[config.mk]
export PLATFORM = ihp-sg13g2
export DESIGN_NAME = sram_bank_arbiter_flat
export DESIGN_NICKNAME = d
export VERILOG_FILES = /design/src/rtl/sram_arb_pkg.sv /design/src/rtl/sram_bank_arbiter_if.sv /design/src/rtl/rr_arbiter.sv /design/src/rtl/sram_bank_arbiter.sv /design/src/flat_wrapper.sv
export SDC_FILE = /design/constraint.sdc
export NUM_CORES = 1
export LEC_CHECK = 0
export BUFFER_PORTS_ARGS = -buffer_cell sg13g2_buf_2
export CAP_MARGIN = 20
export CORE_UTILIZATION = 36
export CTS_BUF_LIST = sg13g2_buf_4
export DETAILED_ROUTE_END_ITERATION = 16
export GPL_TIMING_DRIVEN = 0
export PLACE_DENSITY = 0.89
export SYNTH_ARGS = -nofsm -noshare
export SYNTH_HDL_FRONTEND = slang
export SYNTH_HIERARCHICAL = 1
export SYNTH_SLANG_ARGS = --single-unit
[constraint.sdc]
create_clock -name clk_i -period 1.8 [get_ports clk_i]
set_clock_uncertainty 0.1 [all_clocks]
set_input_delay 0.09 -clock clk_i [delete_from_list [all_inputs] [get_ports clk_i]]
set_output_delay 0.09 -clock clk_i [all_outputs]
set_load 0.005 [all_outputs]
[src/rtl/sram_arb_pkg.sv]
// Shared types and default sizes for the SRAM bank arbiter.
package sram_arb_pkg;

   localparam int unsigned DefaultNumWords = 8192;
   localparam int unsigned DataWidth       = 32;
   localparam int unsigned StrbWidth       = DataWidth / 8;

   typedef enum logic [2:0] {
      ST_ACTIVE = 3'd0,
      ST_DRAIN  = 3'd1,
      ST_GATE   = 3'd2,
      ST_SLEEP  = 3'd3,
      ST_WAKE   = 3'd4
   } state_e;

endpackage

[src/rtl/sram_bank_arbiter_if.sv]
// Requester-side bus of the SRAM bank arbiter: per-port request, grant and response.
interface sram_bank_arbiter_if #(
   parameter int unsigned NumPorts  = 2,
   parameter int unsigned AddrWidth = $clog2(sram_arb_pkg::DefaultNumWords)
);
   import sram_arb_pkg::*;

   logic [NumPorts-1:0]                 req_i;
   logic [NumPorts-1:0]                 we_i;
   logic [NumPorts-1:0][AddrWidth-1:0]  addr_i;
   logic [NumPorts-1:0][DataWidth-1:0]  wdata_i;
   logic [NumPorts-1:0][StrbWidth-1:0]  be_i;
   logic [NumPorts-1:0]                 gnt_o;
   logic [NumPorts-1:0]                 rvalid_o;
   logic [NumPorts-1:0][DataWidth-1:0]  rdata_o;

   modport master (
      output req_i, we_i, addr_i, wdata_i, be_i,
      input  gnt_o, rvalid_o, rdata_o
   );

   modport slave (
      input  req_i, we_i, addr_i, wdata_i, be_i,
      output gnt_o, rvalid_o, rdata_o
   );

endinterface

[src/rtl/rr_arbiter.sv]
// Round-robin pick: the first requesting port at or after ptr, wrapping modulo NumPorts.
module rr_arbiter #(
   parameter int unsigned NumPorts = 2,
   parameter int unsigned IdxWidth = $clog2(NumPorts)
) (
   input  logic [NumPorts-1:0] req,
   input  logic [IdxWidth-1:0] ptr,
   output logic [NumPorts-1:0] gnt,
   output logic [IdxWidth-1:0] idx
);

   logic        found;
   int unsigned cand;

   always_comb begin
      gnt   = '0;
      idx   = '0;
      found = 1'b0;
      cand  = 0;
      for (int unsigned off = 0; off < NumPorts; off++) begin
         cand = (32'(ptr) + off) % NumPorts;
         if (!found && req[cand]) begin
            found     = 1'b1;
            gnt[cand] = 1'b1;
            idx       = IdxWidth'(cand);
         end
      end
   end

endmodule

[src/rtl/sram_bank_arbiter.sv]
// Shares one SRAM bank between NumPorts requesters with round-robin grants, and
// sequences the bank through drain, power-gate, sleep and wake on system request.
module sram_bank_arbiter
   import sram_arb_pkg::*;
#(
   parameter int unsigned NumPorts       = 2,
   parameter int unsigned NumWords       = DefaultNumWords,
   parameter int unsigned AddrWidth      = $clog2(NumWords),
   parameter bit          RetentiveSleep = 1'b1
) (
   input  logic                  clk_i,
   input  logic                  rst_i,
   sram_bank_arbiter_if.slave    bus,
   output logic                  mem_req_o,
   output logic                  mem_we_o,
   output logic [AddrWidth-1:0]  mem_addr_o,
   output logic [DataWidth-1:0]  mem_wdata_o,
   output logic [StrbWidth-1:0]  mem_be_o,
   input  logic [DataWidth-1:0]  mem_rdata_i,
   output logic                  mem_pwrgate_no,
   output logic                  mem_set_retentive_no,
   input  logic                  mem_pwrgate_ack_ni,
   input  logic                  sleep_req_i,
   output logic                  sleep_ack_o
);

   localparam int unsigned IdxWidth = $clog2(NumPorts);

   localparam logic [2:0] ACTIVE = ST_ACTIVE;
   localparam logic [2:0] DRAIN  = ST_DRAIN;
   localparam logic [2:0] GATE   = ST_GATE;
   localparam logic [2:0] SLEEP  = ST_SLEEP;
   localparam logic [2:0] WAKE   = ST_WAKE;

   logic [2:0]          state_reg, state_next;
   logic [IdxWidth-1:0] ptr_reg, ptr_next;
   logic [NumPorts-1:0] rvalid_reg;
   logic                wr_resp_reg;
   logic [NumPorts-1:0] arb_gnt, gnt;
   logic [IdxWidth-1:0] gnt_idx;
   logic                grant_en, powered_down;

   rr_arbiter #(
      .NumPorts (NumPorts)
   ) u_rr (
      .req (bus.req_i),
      .ptr (ptr_reg),
      .gnt (arb_gnt),
      .idx (gnt_idx)
   );

   // A sleep request in ACTIVE blocks the grant of that same cycle.
   assign grant_en  = (state_reg == ACTIVE) && !sleep_req_i;
   assign gnt       = grant_en ? arb_gnt : '0;
   assign bus.gnt_o = gnt;

   always_comb begin
      mem_req_o   = |gnt;
      mem_we_o    = 1'b0;
      mem_addr_o  = '0;
      mem_wdata_o = '0;
      mem_be_o    = '0;
      if (|gnt) begin
         mem_we_o    = bus.we_i[gnt_idx];
         mem_addr_o  = bus.addr_i[gnt_idx];
         mem_wdata_o = bus.wdata_i[gnt_idx];
         mem_be_o    = bus.be_i[gnt_idx];
      end
   end

   always_comb begin
      ptr_next = ptr_reg;
      if (|gnt) begin
         ptr_next = (32'(gnt_idx) == NumPorts - 1) ? '0 : gnt_idx + 1'b1;
      end
   end

   // Once the power-down sequence starts it always runs to SLEEP before waking.
   always_comb begin
      state_next = state_reg;
      case (state_reg)
         ACTIVE:  if (sleep_req_i)         state_next = DRAIN;
         DRAIN:                            state_next = GATE;
         GATE:    if (!mem_pwrgate_ack_ni) state_next = SLEEP;
         SLEEP:   if (!sleep_req_i)        state_next = WAKE;
         WAKE:    if (mem_pwrgate_ack_ni)  state_next = ACTIVE;
         default:                          state_next = ACTIVE;
      endcase
   end

   always_ff @(posedge clk_i) begin
      if (rst_i) begin
         state_reg   <= ACTIVE;
         ptr_reg     <= '0;
         rvalid_reg  <= '0;
         wr_resp_reg <= 1'b0;
      end else begin
         state_reg   <= state_next;
         ptr_reg     <= ptr_next;
         rvalid_reg  <= gnt;
         wr_resp_reg <= mem_we_o;
      end
   end

   assign bus.rvalid_o = rvalid_reg;

   generate
      for (genvar gi = 0; gi < NumPorts; gi++) begin : g_rdata
         assign bus.rdata_o[gi] = (rvalid_reg[gi] && !wr_resp_reg) ? mem_rdata_i : '0;
      end
   endgenerate

   // Reset releases power gating combinationally, without waiting for an edge.
   assign powered_down         = (state_reg == GATE) || (state_reg == SLEEP);
   assign mem_pwrgate_no       = rst_i || !powered_down;
   assign mem_set_retentive_no = rst_i || !(RetentiveSleep && powered_down);
   assign sleep_ack_o          = (state_reg == SLEEP);

endmodule

[src/flat_wrapper.sv]
// flat-port wrapper written by rule: the top's interface ports become plain ports
module sram_bank_arbiter_flat import sram_arb_pkg::*;
#(
   parameter int unsigned NumPorts       = 2,
   parameter int unsigned NumWords       = DefaultNumWords,
   parameter int unsigned AddrWidth      = $clog2(NumWords),
   parameter bit          RetentiveSleep = 1'b1
)
  (clk_i, rst_i, mem_req_o, mem_we_o, mem_addr_o, mem_wdata_o, mem_be_o, mem_rdata_i, mem_pwrgate_no, mem_set_retentive_no, mem_pwrgate_ack_ni, sleep_req_i, sleep_ack_o, bus_req_i, bus_we_i, bus_addr_i, bus_wdata_i, bus_be_i, bus_gnt_o, bus_rvalid_o, bus_rdata_o);
  sram_bank_arbiter_if #(.NumPorts(NumPorts), .AddrWidth(AddrWidth)) bus_i ();
  input  logic clk_i;
  input  logic rst_i;
  output logic mem_req_o;
  output logic mem_we_o;
  output logic [AddrWidth-1:0] mem_addr_o;
  output logic [DataWidth-1:0] mem_wdata_o;
  output logic [StrbWidth-1:0] mem_be_o;
  input  logic [DataWidth-1:0] mem_rdata_i;
  output logic mem_pwrgate_no;
  output logic mem_set_retentive_no;
  input  logic mem_pwrgate_ack_ni;
  input  logic sleep_req_i;
  output logic sleep_ack_o;
  input wire logic [$bits(bus_i.req_i)-1:0] bus_req_i;
  input wire logic [$bits(bus_i.we_i)-1:0] bus_we_i;
  input wire logic [$bits(bus_i.addr_i)-1:0] bus_addr_i;
  input wire logic [$bits(bus_i.wdata_i)-1:0] bus_wdata_i;
  input wire logic [$bits(bus_i.be_i)-1:0] bus_be_i;
  output wire logic [$bits(bus_i.gnt_o)-1:0] bus_gnt_o;
  output wire logic [$bits(bus_i.rvalid_o)-1:0] bus_rvalid_o;
  output wire logic [$bits(bus_i.rdata_o)-1:0] bus_rdata_o;
  assign bus_i.req_i = bus_req_i;
  assign bus_i.we_i = bus_we_i;
  assign bus_i.addr_i = bus_addr_i;
  assign bus_i.wdata_i = bus_wdata_i;
  assign bus_i.be_i = bus_be_i;
  assign bus_gnt_o = bus_i.gnt_o;
  assign bus_rvalid_o = bus_i.rvalid_o;
  assign bus_rdata_o = bus_i.rdata_o;
  sram_bank_arbiter #(.NumPorts(NumPorts), .NumWords(NumWords), .AddrWidth(AddrWidth), .RetentiveSleep(RetentiveSleep)) u_core (.clk_i(clk_i), .rst_i(rst_i), .bus(bus_i), .mem_req_o(mem_req_o), .mem_we_o(mem_we_o), .mem_addr_o(mem_addr_o), .mem_wdata_o(mem_wdata_o), .mem_be_o(mem_be_o), .mem_rdata_i(mem_rdata_i), .mem_pwrgate_no(mem_pwrgate_no), .mem_set_retentive_no(mem_set_retentive_no), .mem_pwrgate_ack_ni(mem_pwrgate_ack_ni), .sleep_req_i(sleep_req_i), .sleep_ack_o(sleep_ack_o));
endmodule
[ihp-sg13g2_excerpts/config.mk]
# From ihp-sg13g2/config.mk (excerpt)
# The design's config.mk overrides what is set with ?=.
export DONT_USE_CELLS += \
sg13g2_lgcp_1 \
sg13g2_sighold \
sg13g2_slgcp_1 \
sg13g2_dfrbp_2
export CORE_MARGIN ?= 17.5
export PLACE_DENSITY ?= 0.65
export MIN_ROUTING_LAYER    ?= Metal2
export MAX_ROUTING_LAYER    ?= Metal5
[ihp-sg13g2_excerpts/tech.lef]
# From ihp-sg13g2/lef/sg13g2_tech.lef (excerpt)
LAYER Metal2
  TYPE ROUTING ;
  DIRECTION VERTICAL ;
  PITCH 0.48 ;
  WIDTH 0.20 ;
END Metal2
LAYER Metal3
  TYPE ROUTING ;
  DIRECTION HORIZONTAL ;
  PITCH 0.42 ;
  WIDTH 0.20 ;
END Metal3
LAYER Metal4
  TYPE ROUTING ;
  DIRECTION VERTICAL ;
  PITCH 0.48 ;
  WIDTH 0.20 ;
END Metal4
LAYER Metal5
  TYPE ROUTING ;
  DIRECTION HORIZONTAL ;
  PITCH 0.42 ;
  WIDTH 0.20 ;
END Metal5
# From ihp-sg13g2/lef/sg13g2_stdcell.lef (excerpt)
SITE CoreSite
  CLASS CORE ;
  SIZE 0.48 BY 3.78 ;
END CoreSite
[ihp-sg13g2_excerpts/setRC.tcl]
# From ihp-sg13g2/setRC.tcl (excerpt)
# kohm/um and pF/um, for estimates until the routed wires are extracted.
set_layer_rc -layer Metal2 -resistance 2.53519E-03 -capacitance 1.69121E-04
set_layer_rc -layer Metal3 -resistance 1.54329E-03 -capacitance 1.82832E-04
set_layer_rc -layer Metal4 -resistance 6.31424E-04 -capacitance 1.66454E-04
set_layer_rc -layer Metal5 -resistance 6.84051E-04 -capacitance 8.57431E-05
set_wire_rc -signal -resistance 2.07259E-03 -capacitance 1.73072E-04
set_wire_rc -clock -resistance 2.48603E-03 -capacitance 1.44812E-04
[ihp-sg13g2_excerpts/cells.lib]
/* An excerpt, not the whole library; the values are those that the flow read. It holds, for a
   selection of cell families, the type with the most instances after synthesis of the first run.
   Some cells of the worst setup path after layout of the first run are included. Some of that
   path's arcs have their delay table, in full. Where several tables fit an arc's edges, the slowest
   sets its delay; tables that set no delay on this path are left out. Further tables are examples,
   with their first few index points only. Other cells, attributes and tables are omitted. */
/* ihp-sg13g2/lib/sg13g2_stdcell_typ_1p20V_25C.lib */
library (sg13g2_stdcell_typ_1p20V_25C) {
  delay_model : table_lookup;
  capacitive_load_unit (1,pf);
  leakage_power_unit : "1pW";
  time_unit : "1ns";
  voltage_unit : "1V";
  nom_temperature : 25;
  nom_voltage : 1.2;
  operating_conditions (sg13g2_stdcell_typ_1p20V_25C) {
    process : 1;
    temperature : 25;
    voltage : 1.2;
  }
  power_lut_template (POWER_7x7ds1) {
    variable_1 : input_transition_time;
    variable_2 : total_output_net_capacitance;
  }
  lu_table_template (TIMING_DELAY_7x7ds1) {
    variable_1 : input_net_transition;
    variable_2 : total_output_net_capacitance;
  }
  cell (sg13g2_a21oi_1) {
    area : 9.072;
    cell_leakage_power : 114.477;
    pin (Y) {
      direction : "output";
      function : "!((A1*A2)+B1)";
      max_capacitance : 0.3;
      timing () {
        related_pin : "B1";
        timing_sense : negative_unate;
        timing_type : combinational;
        when : "(A1 * !A2)";
        cell_rise (TIMING_DELAY_7x7ds1) {
          index_1 ("0.0186, 0.0966, 0.174, 0.3294, 0.6408, 1.263, 2.5074");
          index_2 ("0.001, 0.0234, 0.039, 0.0648, 0.108, 0.18, 0.3");
          values ( \
            "0.0442518, 0.177882, 0.26846, 0.41776, 0.667508, 1.08338, 1.7764", \
            "0.0714742, 0.213119, 0.303945, 0.453705, 0.703854, 1.11994, 1.81422", \
            "0.0880628, 0.246723, 0.338496, 0.488213, 0.738568, 1.15557, 1.84807", \
            "0.110441, 0.306734, 0.407092, 0.56081, 0.811394, 1.22783, 1.92065", \
            "0.141166, 0.397947, 0.520893, 0.695059, 0.958079, 1.3774, 2.0701", \
            "0.181362, 0.523613, 0.681658, 0.900786, 1.2082, 1.66193, 2.36418", \
            "0.233712, 0.687653, 0.901985, 1.1898, 1.58521, 2.13159, 2.91669" \
          );
        }
      }
    }
    pin (A1) {
      direction : "input";
      capacitance : 0.00301392;
      rise_capacitance : 0.00298592;
      fall_capacitance : 0.00304192;
    }
    pin (A2) {
      direction : "input";
      capacitance : 0.00304949;
      rise_capacitance : 0.00309582;
      fall_capacitance : 0.00300316;
    }
    pin (B1) {
      direction : "input";
      capacitance : 0.00287829;
      rise_capacitance : 0.0029488;
      fall_capacitance : 0.00280779;
    }
  }
  cell (sg13g2_and2_1) {
    area : 9.072;
    cell_leakage_power : 137.61;
    pin (X) {
      direction : "output";
      function : "(A*B)";
      max_capacitance : 0.3;
      internal_power () {
        related_pin : "B";
        rise_power (POWER_7x7ds1) {
          index_1 ("0.0186, 0.0966, 0.174");
          index_2 ("0.001, 0.0234");
          values ( \
            "0.00794628, 0.00835555", \
            "0.00769558, 0.00806195", \
            "0.00764991, 0.00795531" \
          );
        }
      }
    }
    pin (A) {
      direction : "input";
      capacitance : 0.00254256;
      rise_capacitance : 0.00254437;
      fall_capacitance : 0.00254074;
    }
    pin (B) {
      direction : "input";
      capacitance : 0.00253612;
      rise_capacitance : 0.0025895;
      fall_capacitance : 0.00248274;
    }
  }
  cell (sg13g2_buf_1) {
    area : 7.2576;
    cell_leakage_power : 110.317;
    pin (X) {
      direction : "output";
      function : "A";
      max_capacitance : 0.3;
    }
    pin (A) {
      direction : "input";
      capacitance : 0.00226339;
      rise_capacitance : 0.00229273;
      fall_capacitance : 0.00223405;
    }
  }
  cell (sg13g2_dfrbpq_1) {
    area : 48.9888;
    pin (Q) {
      direction : "output";
      function : "IQ";
      max_capacitance : 0.3;
      timing () {
        related_pin : "CLK";
        timing_sense : non_unate;
        timing_type : rising_edge;
        cell_rise (TIMING_DELAY_7x7ds1) {
          index_1 ("0.0186, 0.0966, 0.174, 0.3294, 0.6408, 1.263, 2.5074");
          index_2 ("0.001, 0.0234, 0.039, 0.0648, 0.108, 0.18, 0.3");
          values ( \
            "0.156312, 0.221556, 0.264872, 0.336742, 0.456284, 0.655461, 0.98727", \
            "0.193883, 0.259702, 0.303134, 0.374646, 0.494267, 0.693571, 1.02603", \
            "0.219552, 0.28525, 0.328671, 0.400172, 0.519756, 0.718981, 1.05283", \
            "0.258003, 0.323679, 0.367198, 0.438686, 0.558207, 0.75734, 1.0894", \
            "0.313349, 0.378983, 0.422406, 0.494019, 0.613563, 0.812697, 1.14462", \
            "0.389671, 0.455303, 0.498808, 0.570266, 0.689911, 0.889149, 1.22102", \
            "0.492522, 0.55849, 0.601935, 0.673454, 0.793027, 0.992345, 1.32417" \
          );
        }
      }
    }
    pin (CLK) {
      direction : "input";
      capacitance : 0.00276968;
      rise_capacitance : 0.00296935;
      fall_capacitance : 0.00253673;
    }
    pin (D) {
      direction : "input";
      capacitance : 0.00141962;
      rise_capacitance : 0.00140953;
      fall_capacitance : 0.00142972;
    }
    pin (RESET_B) {
      direction : "input";
      capacitance : 0.00508666;
      rise_capacitance : 0.00509659;
      fall_capacitance : 0.00507838;
    }
    ff (IQ,IQN) {
      clear : "RESET_B'";
      clocked_on : "CLK";
      next_state : "D";
    }
  }
  cell (sg13g2_nor2_1) {
    area : 7.2576;
    pin (Y) {
      direction : "output";
      function : "!(A+B)";
      max_capacitance : 0.3;
      timing () {
        related_pin : "B";
        timing_sense : negative_unate;
        timing_type : combinational;
        cell_fall (TIMING_DELAY_7x7ds1) {
          index_1 ("0.0186, 0.0966, 0.174, 0.3294, 0.6408, 1.263, 2.5074");
          index_2 ("0.001, 0.0234, 0.039, 0.0648, 0.108, 0.18, 0.3");
          values ( \
            "0.0219387, 0.0737406, 0.108211, 0.165142, 0.260506, 0.419373, 0.68405", \
            "0.0431965, 0.119781, 0.157191, 0.215366, 0.310773, 0.469518, 0.734276", \
            "0.0545436, 0.154157, 0.198188, 0.261703, 0.359724, 0.518755, 0.783124", \
            "0.0688692, 0.205559, 0.262306, 0.339533, 0.449556, 0.615191, 0.880689", \
            "0.0873237, 0.280785, 0.358076, 0.459941, 0.597672, 0.790102, 1.0737", \
            "0.10902, 0.384406, 0.495475, 0.63532, 0.822689, 1.06863, 1.40788", \
            "0.131103, 0.515321, 0.67762, 0.882984, 1.14255, 1.48329, 1.92656" \
          );
        }
      }
    }
    pin (A) {
      direction : "input";
      capacitance : 0.00304068;
      rise_capacitance : 0.00301218;
      fall_capacitance : 0.00306918;
    }
    pin (B) {
      direction : "input";
      capacitance : 0.00291906;
      rise_capacitance : 0.00299277;
      fall_capacitance : 0.00284534;
    }
  }
  cell (sg13g2_nor2b_1) {
    area : 9.072;
    cell_leakage_power : 130.258;
    pin (Y) {
      direction : "output";
      function : "!(A+!B_N)";
      max_capacitance : 0.3;
    }
    pin (A) {
      direction : "input";
      capacitance : 0.00292348;
      rise_capacitance : 0.00299738;
      fall_capacitance : 0.00284958;
    }
    pin (B_N) {
      direction : "input";
      capacitance : 0.00226593;
      rise_capacitance : 0.00229613;
      fall_capacitance : 0.00223574;
    }
  }
}
Use of the excerpt's cells after synthesis of the first run
- cells by type (cell ; count ; total area (sq um)):
    and2_1 ; 67 ; 607.8
    nor2b_1 ; 57 ; 517.1
    nor2_1 ; 55 ; 399.2
    a21oi_1 ; 52 ; 471.7
    buf_1 ; 18 ; 130.6
    dfrbpq_1 ; 7 ; 342.9
    other types (16) ; 23 ; 304.8
    total ; 279 ; 2774.2

Worst setup path after layout of the first run, arc by arc
Extracted parasitics: loads include the wires, and delays are computed at the effective capacitance, not at the whole load.
- kind: register to output
- launch clock arrival: 0.1582 ns
- arc by arc (cell ; pins ; edges ; wire delay to the input (ns) ; input slew (ns) ; fanout ; output load (pF) ; arc delay (ns) ; output arrival (ns)):
    dfrbpq_1 ; CLK->Q ; rise->rise ; 0.0000 ; 0.0324 ; 3 ; 0.0158 ; 0.2060 ; 0.3642
    nand2b_1 ; A_N->Y ; rise->rise ; 0.0004 ; 0.0725 ; 1 ; 0.0038 ; 0.0835 ; 0.4480
    and2_1 ; B->X ; rise->rise ; 0.0000 ; 0.0302 ; 3 ; 0.0130 ; 0.1122 ; 0.5603
    buf_2 ; A->X ; rise->rise ; 0.0002 ; 0.0635 ; 3 ; 0.0109 ; 0.0930 ; 0.6534
    buf_1 ; A->X ; rise->rise ; 0.0000 ; 0.0347 ; 8 ; 0.0296 ; 0.1395 ; 0.7930
    buf_1 ; A->X ; rise->rise ; 0.0004 ; 0.1265 ; 3 ; 0.0152 ; 0.1332 ; 0.9265
    buf_1 ; A->X ; rise->rise ; 0.0002 ; 0.0717 ; 8 ; 0.0370 ; 0.1762 ; 1.1029
    nor2b_1 ; A->Y ; rise->fall ; 0.0004 ; 0.1562 ; 1 ; 0.0077 ; 0.0801 ; 1.1835
    a21oi_1 ; B1->Y ; fall->rise ; 0.0001 ; 0.0546 ; 1 ; 0.0067 ; 0.0919 ; 1.2755
    nor2_1 ; B->Y ; rise->fall ; 0.0001 ; 0.0842 ; 1 ; 0.0043 ; 0.0506 ; 1.3262
    buf_2 ; A->X ; fall->fall ; 0.0000 ; 0.0484 ; 1 ; 0.0094 ; 0.0863 ; 1.4125
- data arrival time: 1.4126 ns
- data required time: 1.6100 ns
- setup slack: 0.1974 ns

==> results.txt, run 1 <==
Syn Inst Count - 279
Tap Cells - 0
Ys Warns - 5
Cell variety after synth - 22
Final Critical Period - 1.60 ns
initial antenna violation count - 0
CORE AREA - 7260 um2
Final Max Tran Viols - 0
synthesized area - 2770 um2
post-layout util - 74.0%
Initial Util - 38.2%
Antenna Cells - 0
Worst Setup End Kind - primary output
area delta synth->final - 93.8%
leading area contributor after synthesis - and2_1
top-area cell type share of the netlist area - 21.9%
Synth area leaders - and2_1, nor2b_1, a21oi_1
Startpoint Class - register
Hold/Removal Path Class - primary input to register
die width - 123 um
cell area after layout - 5380 um2
nets@finish - 709
via count - 2,710
P per Cell Area - 143 nW/um2
FILL cells - 399
RePlAce Congestion - 0.645
highest clock rate - 0.624 GHz
Row Count - 22
Final period util - 89.0%
Clock Sinks - 7
# port buffers - 259
Routed Antenna Nets - 0
Mapped Avg Cell Area - 9.94 um2
Routed WL - 14,300 um
die area - 15,100 um2
die height - 123 um
Setup TNS Final - 0 ns
CTS tree - done
register area share after synthesis - 12.4%
vias in the first global route - 2,733
most common cell in the netlist - and2_1
Placement Cell Area - 5330 um2
arrival time of the worst setup path - 1.41 ns
clk buf depth - 2
CP Class - register to primary output
max_cap viols - 0
max-fanout violation count - 0
worst-margin pin slew - 0.170 ns
CTS resizes - 0
Peak supply drop - 0.903 mV
Clock Latency Late Sink - 0.16 ns
DP Wirelength - 13,100 um
flops & latches, synth - 7
CTS clk-pin slew, worst paths - 0.03 ns
max reg flops - 3
io pins - 260
DRC - 0
DR iter-0 viols - 99
RSZ-0062 raised after global routing - false
H-tree lvl count - 1
worst rel slew slack - 93.2%
Worst Path Max Fanout - 8
Req. time, crit path - 1.61 ns
share of cells above drive strength 1 - 47.4%
status - completed
cts bufs inserted - 3
Seq. cell area - 343 um2
Post-synth top flop - dfrbpq_1
final-report hold violation count - 0
total grt overflow - 0
leakage power - 159 nW
# setup viols final - 0
most frequent cells after synthesis - and2_1, nor2b_1, nor2_1, a21oi_1, buf_1
drt pass-1 iters - 4
Clk Tree Root Cell - buf_4
largest net degree at the start of global routing - 9
postcts setup bufs - 0
GR Util All Layers - 12.3%
Avg Vias per Cell - 4.75
first-pass GRT wire length - 20,500 um
Post-CTS Hold Buffers - 0
DR WL/cell - 25.2 um
multi-input logic area - 2140 um2
## kinds of logic (layout without fill, tap and decap cells)
family / Yosys count / count (layout) / synth area share (%)
other: 1 / 7 / 0.262
AOI/OAI and AO/OA: 54 / 54 / 17.7
and+or+nand+nor: 187 / 187 / 58.1
DFF: 7 / 7 / 12.4
xor gates and xnor gates: 1 / 1 / 0.523
muxes: 1 / 1 / 0.654
buffers and inverters: 28 / 313 / 10.4
## per-stage QoR
step	instances	power [mW]	setup WS [ns]	hold slack (ns)
after floorplan	285	0.425	0.798	0.0427
after global placement	544	0.639	0.604	0.163
after detailed placement	566	0.668	0.396	0.169
after CTS	570	0.767	0.209	0.000583
after global routing	570	0.819	0.0551	0.00208
final	570	0.768	0.197	0.00231
## final timing paths
check | startpoint | endpoint | slack (ns) | cells after the start
setup / recovery | u_core/ptr_reg$_SDFFE_PP0P_ | mem_addr_o[9] | 0.20 | 10
hold / removal | rst_i | u_core/bus.rvalid_o[0]$_SDFF_PP0_ | 0.002 | 2
setup reg to reg | u_core/ptr_reg$_SDFFE_PP0P_ | u_core/wr_resp_reg$_SDFF_PP0_ | 0.41 | 8
hold reg to reg | u_core/state_reg[2]$_SDFFE_PP0P_ | u_core/state_reg[1]$_SDFFE_PP0P_ | 0.25 | 1
## where the power goes
group	switching (mW)	internal [mW]
Clock	0.0350	0.0624
Combinational	0.196	0.244
Sequential	0.00702	0.223
## cell usage in the layout (no fill, tap or decap)
cell type  instances
buf_1             40
nor4_2             1
nand2b_1           1
inv_1              4
buf_4              4
and2_1            67
tiehi              7
mux2_1             1
o21ai_1            1
nor3_1             1
nor2_1            55
nor4_1             1
nand2_1            2
or3_1              1
a21oi_1           52
buf_2            260
xnor2_1            1
buf_8              5
a22oi_1            1
nor2b_1           57
dfrbpq_1           7
nand3_1            1
## cell type report
| type | count | area share (%) |
|---|---|---|
| Sequential cell | 7 | 6.38 |
| Inverter | 3 | 0.304 |
| Timing Repair Buffer | 281 | 46.7 |
| Buffer | 25 | 5.06 |
| Multi-Input combinational cell | 243 | 39.7 |
| Clock buffer | 3 | 0.810 |
| Clock inverter | 1 | 0.101 |
| Tie cell | 7 | 0.945 |
## layer usage
metal / share of wire [%] / wire length [um] / GRT usage (%)
Metal3: 55 / 7880 / 22.7
Metal5: 0 / 0 / 0
Metal4: 1.5 / 218 / 0
Metal2: 44 / 6250 / 26.8
## worst max-delay path, cell delays in order, from the launching register on
cell,delay (ns)
dfrbpq_1,0.21
nand2b_1,0.08
and2_1,0.11
buf_2,0.09
buf_1,0.14
buf_1,0.13
buf_1,0.18
nor2b_1,0.08
a21oi_1,0.09
nor2_1,0.05
buf_2,0.09
(Power assumes the default switching activity.)
==> run 2, diff against run 1 <==
MAX_ROUTING_LAYER = Metal4   (was default)
==> results.txt, run 2 (synthesis results as in run 1) <==
Post-CTS Hold Buffers - 0 (unchanged)
highest clock rate - 0.629 GHz (+0.77%)
worst-margin pin slew - 0.177 ns (+0.00644 ns)
switch share - 31.0% (about the same)
largest net degree at the start of global routing - 9 (unchanged)
share of cells above drive strength 1 - 47.4% (unchanged)
# setup viols final - 0 (unchanged)
CP max-delay cell - dfrbpq_1
max reg flops - 3 (unchanged)
arrival time of the worst setup path - 1.40 ns (about the same)
Routed Antenna Nets - 0 (unchanged)
placed insts - 566 (unchanged)
max_cap viols - 0 (unchanged)
RSZ-0062 raised after global routing - false
leading cell types in the layout, fill and taps excluded - buf_2, and2_1, nor2b_1
drt pass-1 iters - 4 (unchanged)
Routed WL - 14,400 um (about the same)
io pins - 260 (unchanged)
final-report hold violation count - 0 (unchanged)
CP Cell Sequence - nand2b_1 > and2_1 > buf_2 > buf_1 > buf_1 > buf_1 > nor2b_1 > a21oi_1 > nor2_1 > buf_2
worst rel slew slack - 93.0% (-0.26 points)
CORE AREA - 7260 um2 (unchanged)
internal power - 0.529 mW (about the same)
Worst Path Max Fanout - 8 (unchanged)
Pwr Total - 0.768 mW (about the same)
DR iter-0 viols - 133 (+34%)
total grt overflow - 0 (unchanged)
Req. time, crit path - 1.61 ns (about the same)
DP Wirelength - 13,100 um (unchanged)
Comb pwr share - 57.4% (about the same)
Clock Latency Late Sink - 0.16 ns (about the same)
Peak supply drop - 0.908 mV (+0.54%)
sequential power share - 30.0% (about the same)
Tap Cells - 0 (unchanged)
Sw Pwr - 0.238 mW (about the same)
Row Count - 22 (unchanged)
Crit path top cell by count - buf_1
Post-Layout Cell Count - 570 (unchanged)
status - completed
area delta synth->final - 93.8% (unchanged)
first-pass GRT wire length - 20,500 um (+0.21%)
DRC - 0 (unchanged)
CTS tree - done
CTS clk-pin slew, worst paths - 0.03 ns (about the same)
Final period util - 88.4% (-0.68 points)
Final Critical Period - 1.59 ns (-0.0123 ns)
GR Util All Layers - 17.1% (+4.9 points)
die width - 123 um (unchanged)
nets@finish - 709 (unchanged)
DR WL/cell - 25.2 um (about the same)
die height - 123 um (unchanged)
cell class contributing the biggest share of worst-path delay - buffers and inverters
Antenna Cells - 0 (unchanged)
max-fanout violation count - 0 (unchanged)
CTS resizes - 0 (unchanged)
initial antenna violation count - 0 (unchanged)
Setup TNS Final - 0 ns (unchanged)
die area - 15,100 um2 (unchanged)
Initial Util - 38.2% (unchanged)
cts bufs inserted - 3 (unchanged)
vias in the first global route - 2,756 (+0.84%)
RePlAce Congestion - 0.814 (+26%)
leakage power - 159 nW (unchanged)
postcts setup bufs - 0 (unchanged)
clk buf depth - 2 (unchanged)
Crit path largest cell delay - 0.20 ns (about the same)
FF-to-FF setup slack - 0.41 ns (about the same)
# port buffers - 259 (unchanged)
commonest non-fill, non-tap cell in the layout - buf_2
H-tree lvl count - 1 (unchanged)
Clk Tree Root Cell - buf_4
Startpoint Class - register
CP Buf/Inv Count - 5 (unchanged)
Avg Vias per Cell - 4.73 (-0.48%)
P per Cell Area - 143 nW/um2 (about the same)
via count - 2,697 (-0.48%)
Hold/Removal Path Class - primary input to register
CP Class - register to primary output
Clock Sinks - 7 (unchanged)
share of power burned in the clock network - 12.7% (about the same)
Worst Setup End Kind - primary output
Final Max Tran Viols - 0 (unchanged)
-- run 2: routing by layer --
metal	up-vias	GRT usage [%]	wire length [um]
Metal1	1455	-	-
Metal2	1183	26.9	6180
Metal3	59	22.7	7860
Metal4	0	0	326
Metal5	-	-	0
-- run 2: through the flow --
stage	util (%)	hold WS [ns]	setup slack (ns)	area, um2
finish	74.0	0.00426	0.210	5380
global route	74.0	0.00208	0.0552	5380
CTS	74.0	0.000583	0.209	5380
detailed placement	73.3	0.169	0.396	5330
global placement	71.1	0.163	0.604	5170
floorplan	-	0.0427	0.798	2820
-- run 2: layout make-up --
cell class              count  area, um2
fillers                   399       1890
inverters                   3       16.3
multi-input cells         243       2140
clock inverters             1       5.44
repair buffers            281       2510
flip-flops and latches      7        343
plain buffers              25        272
tie cells                   7       50.8
clock buffers               3       43.5
-- run 2: worst reg2reg max path, stage by stage (launching register included) --
cell and delay [ns]:
dfrbpq_1 0.20, nand2b_1 0.08, and2_1 0.11, buf_2 0.09, buf_1 0.14, buf_1 0.12, buf_1 0.18, a21oi_1 0.13
nor3_1 0.10
-- run 2: final timing paths --
kind	start	end	cells after the start
worst max-delay path	u_core/ptr_reg$_SDFFE_PP0P_	mem_addr_o[9]	10
worst min-delay path	rst_i	u_core/bus.rvalid_o[0]$_SDFF_PP0_	2
worst max register to register	u_core/ptr_reg$_SDFFE_PP0P_	u_core/wr_resp_reg$_SDFF_PP0_	8
worst min register to register	u_core/state_reg[2]$_SDFFE_PP0P_	u_core/state_reg[1]$_SDFFE_PP0P_	1
-- run 2: power by group through the flow --
stage,Combinational (mW),Clock [mW],Sequential (mW)
final,0.440,0.0972,0.230
after detailed placement,0.436,0,0.232
after floorplan,0.195,0,0.230
after CTS,0.437,0.0995,0.230
after global routing,0.480,0.108,0.231
after global placement,0.407,0,0.232
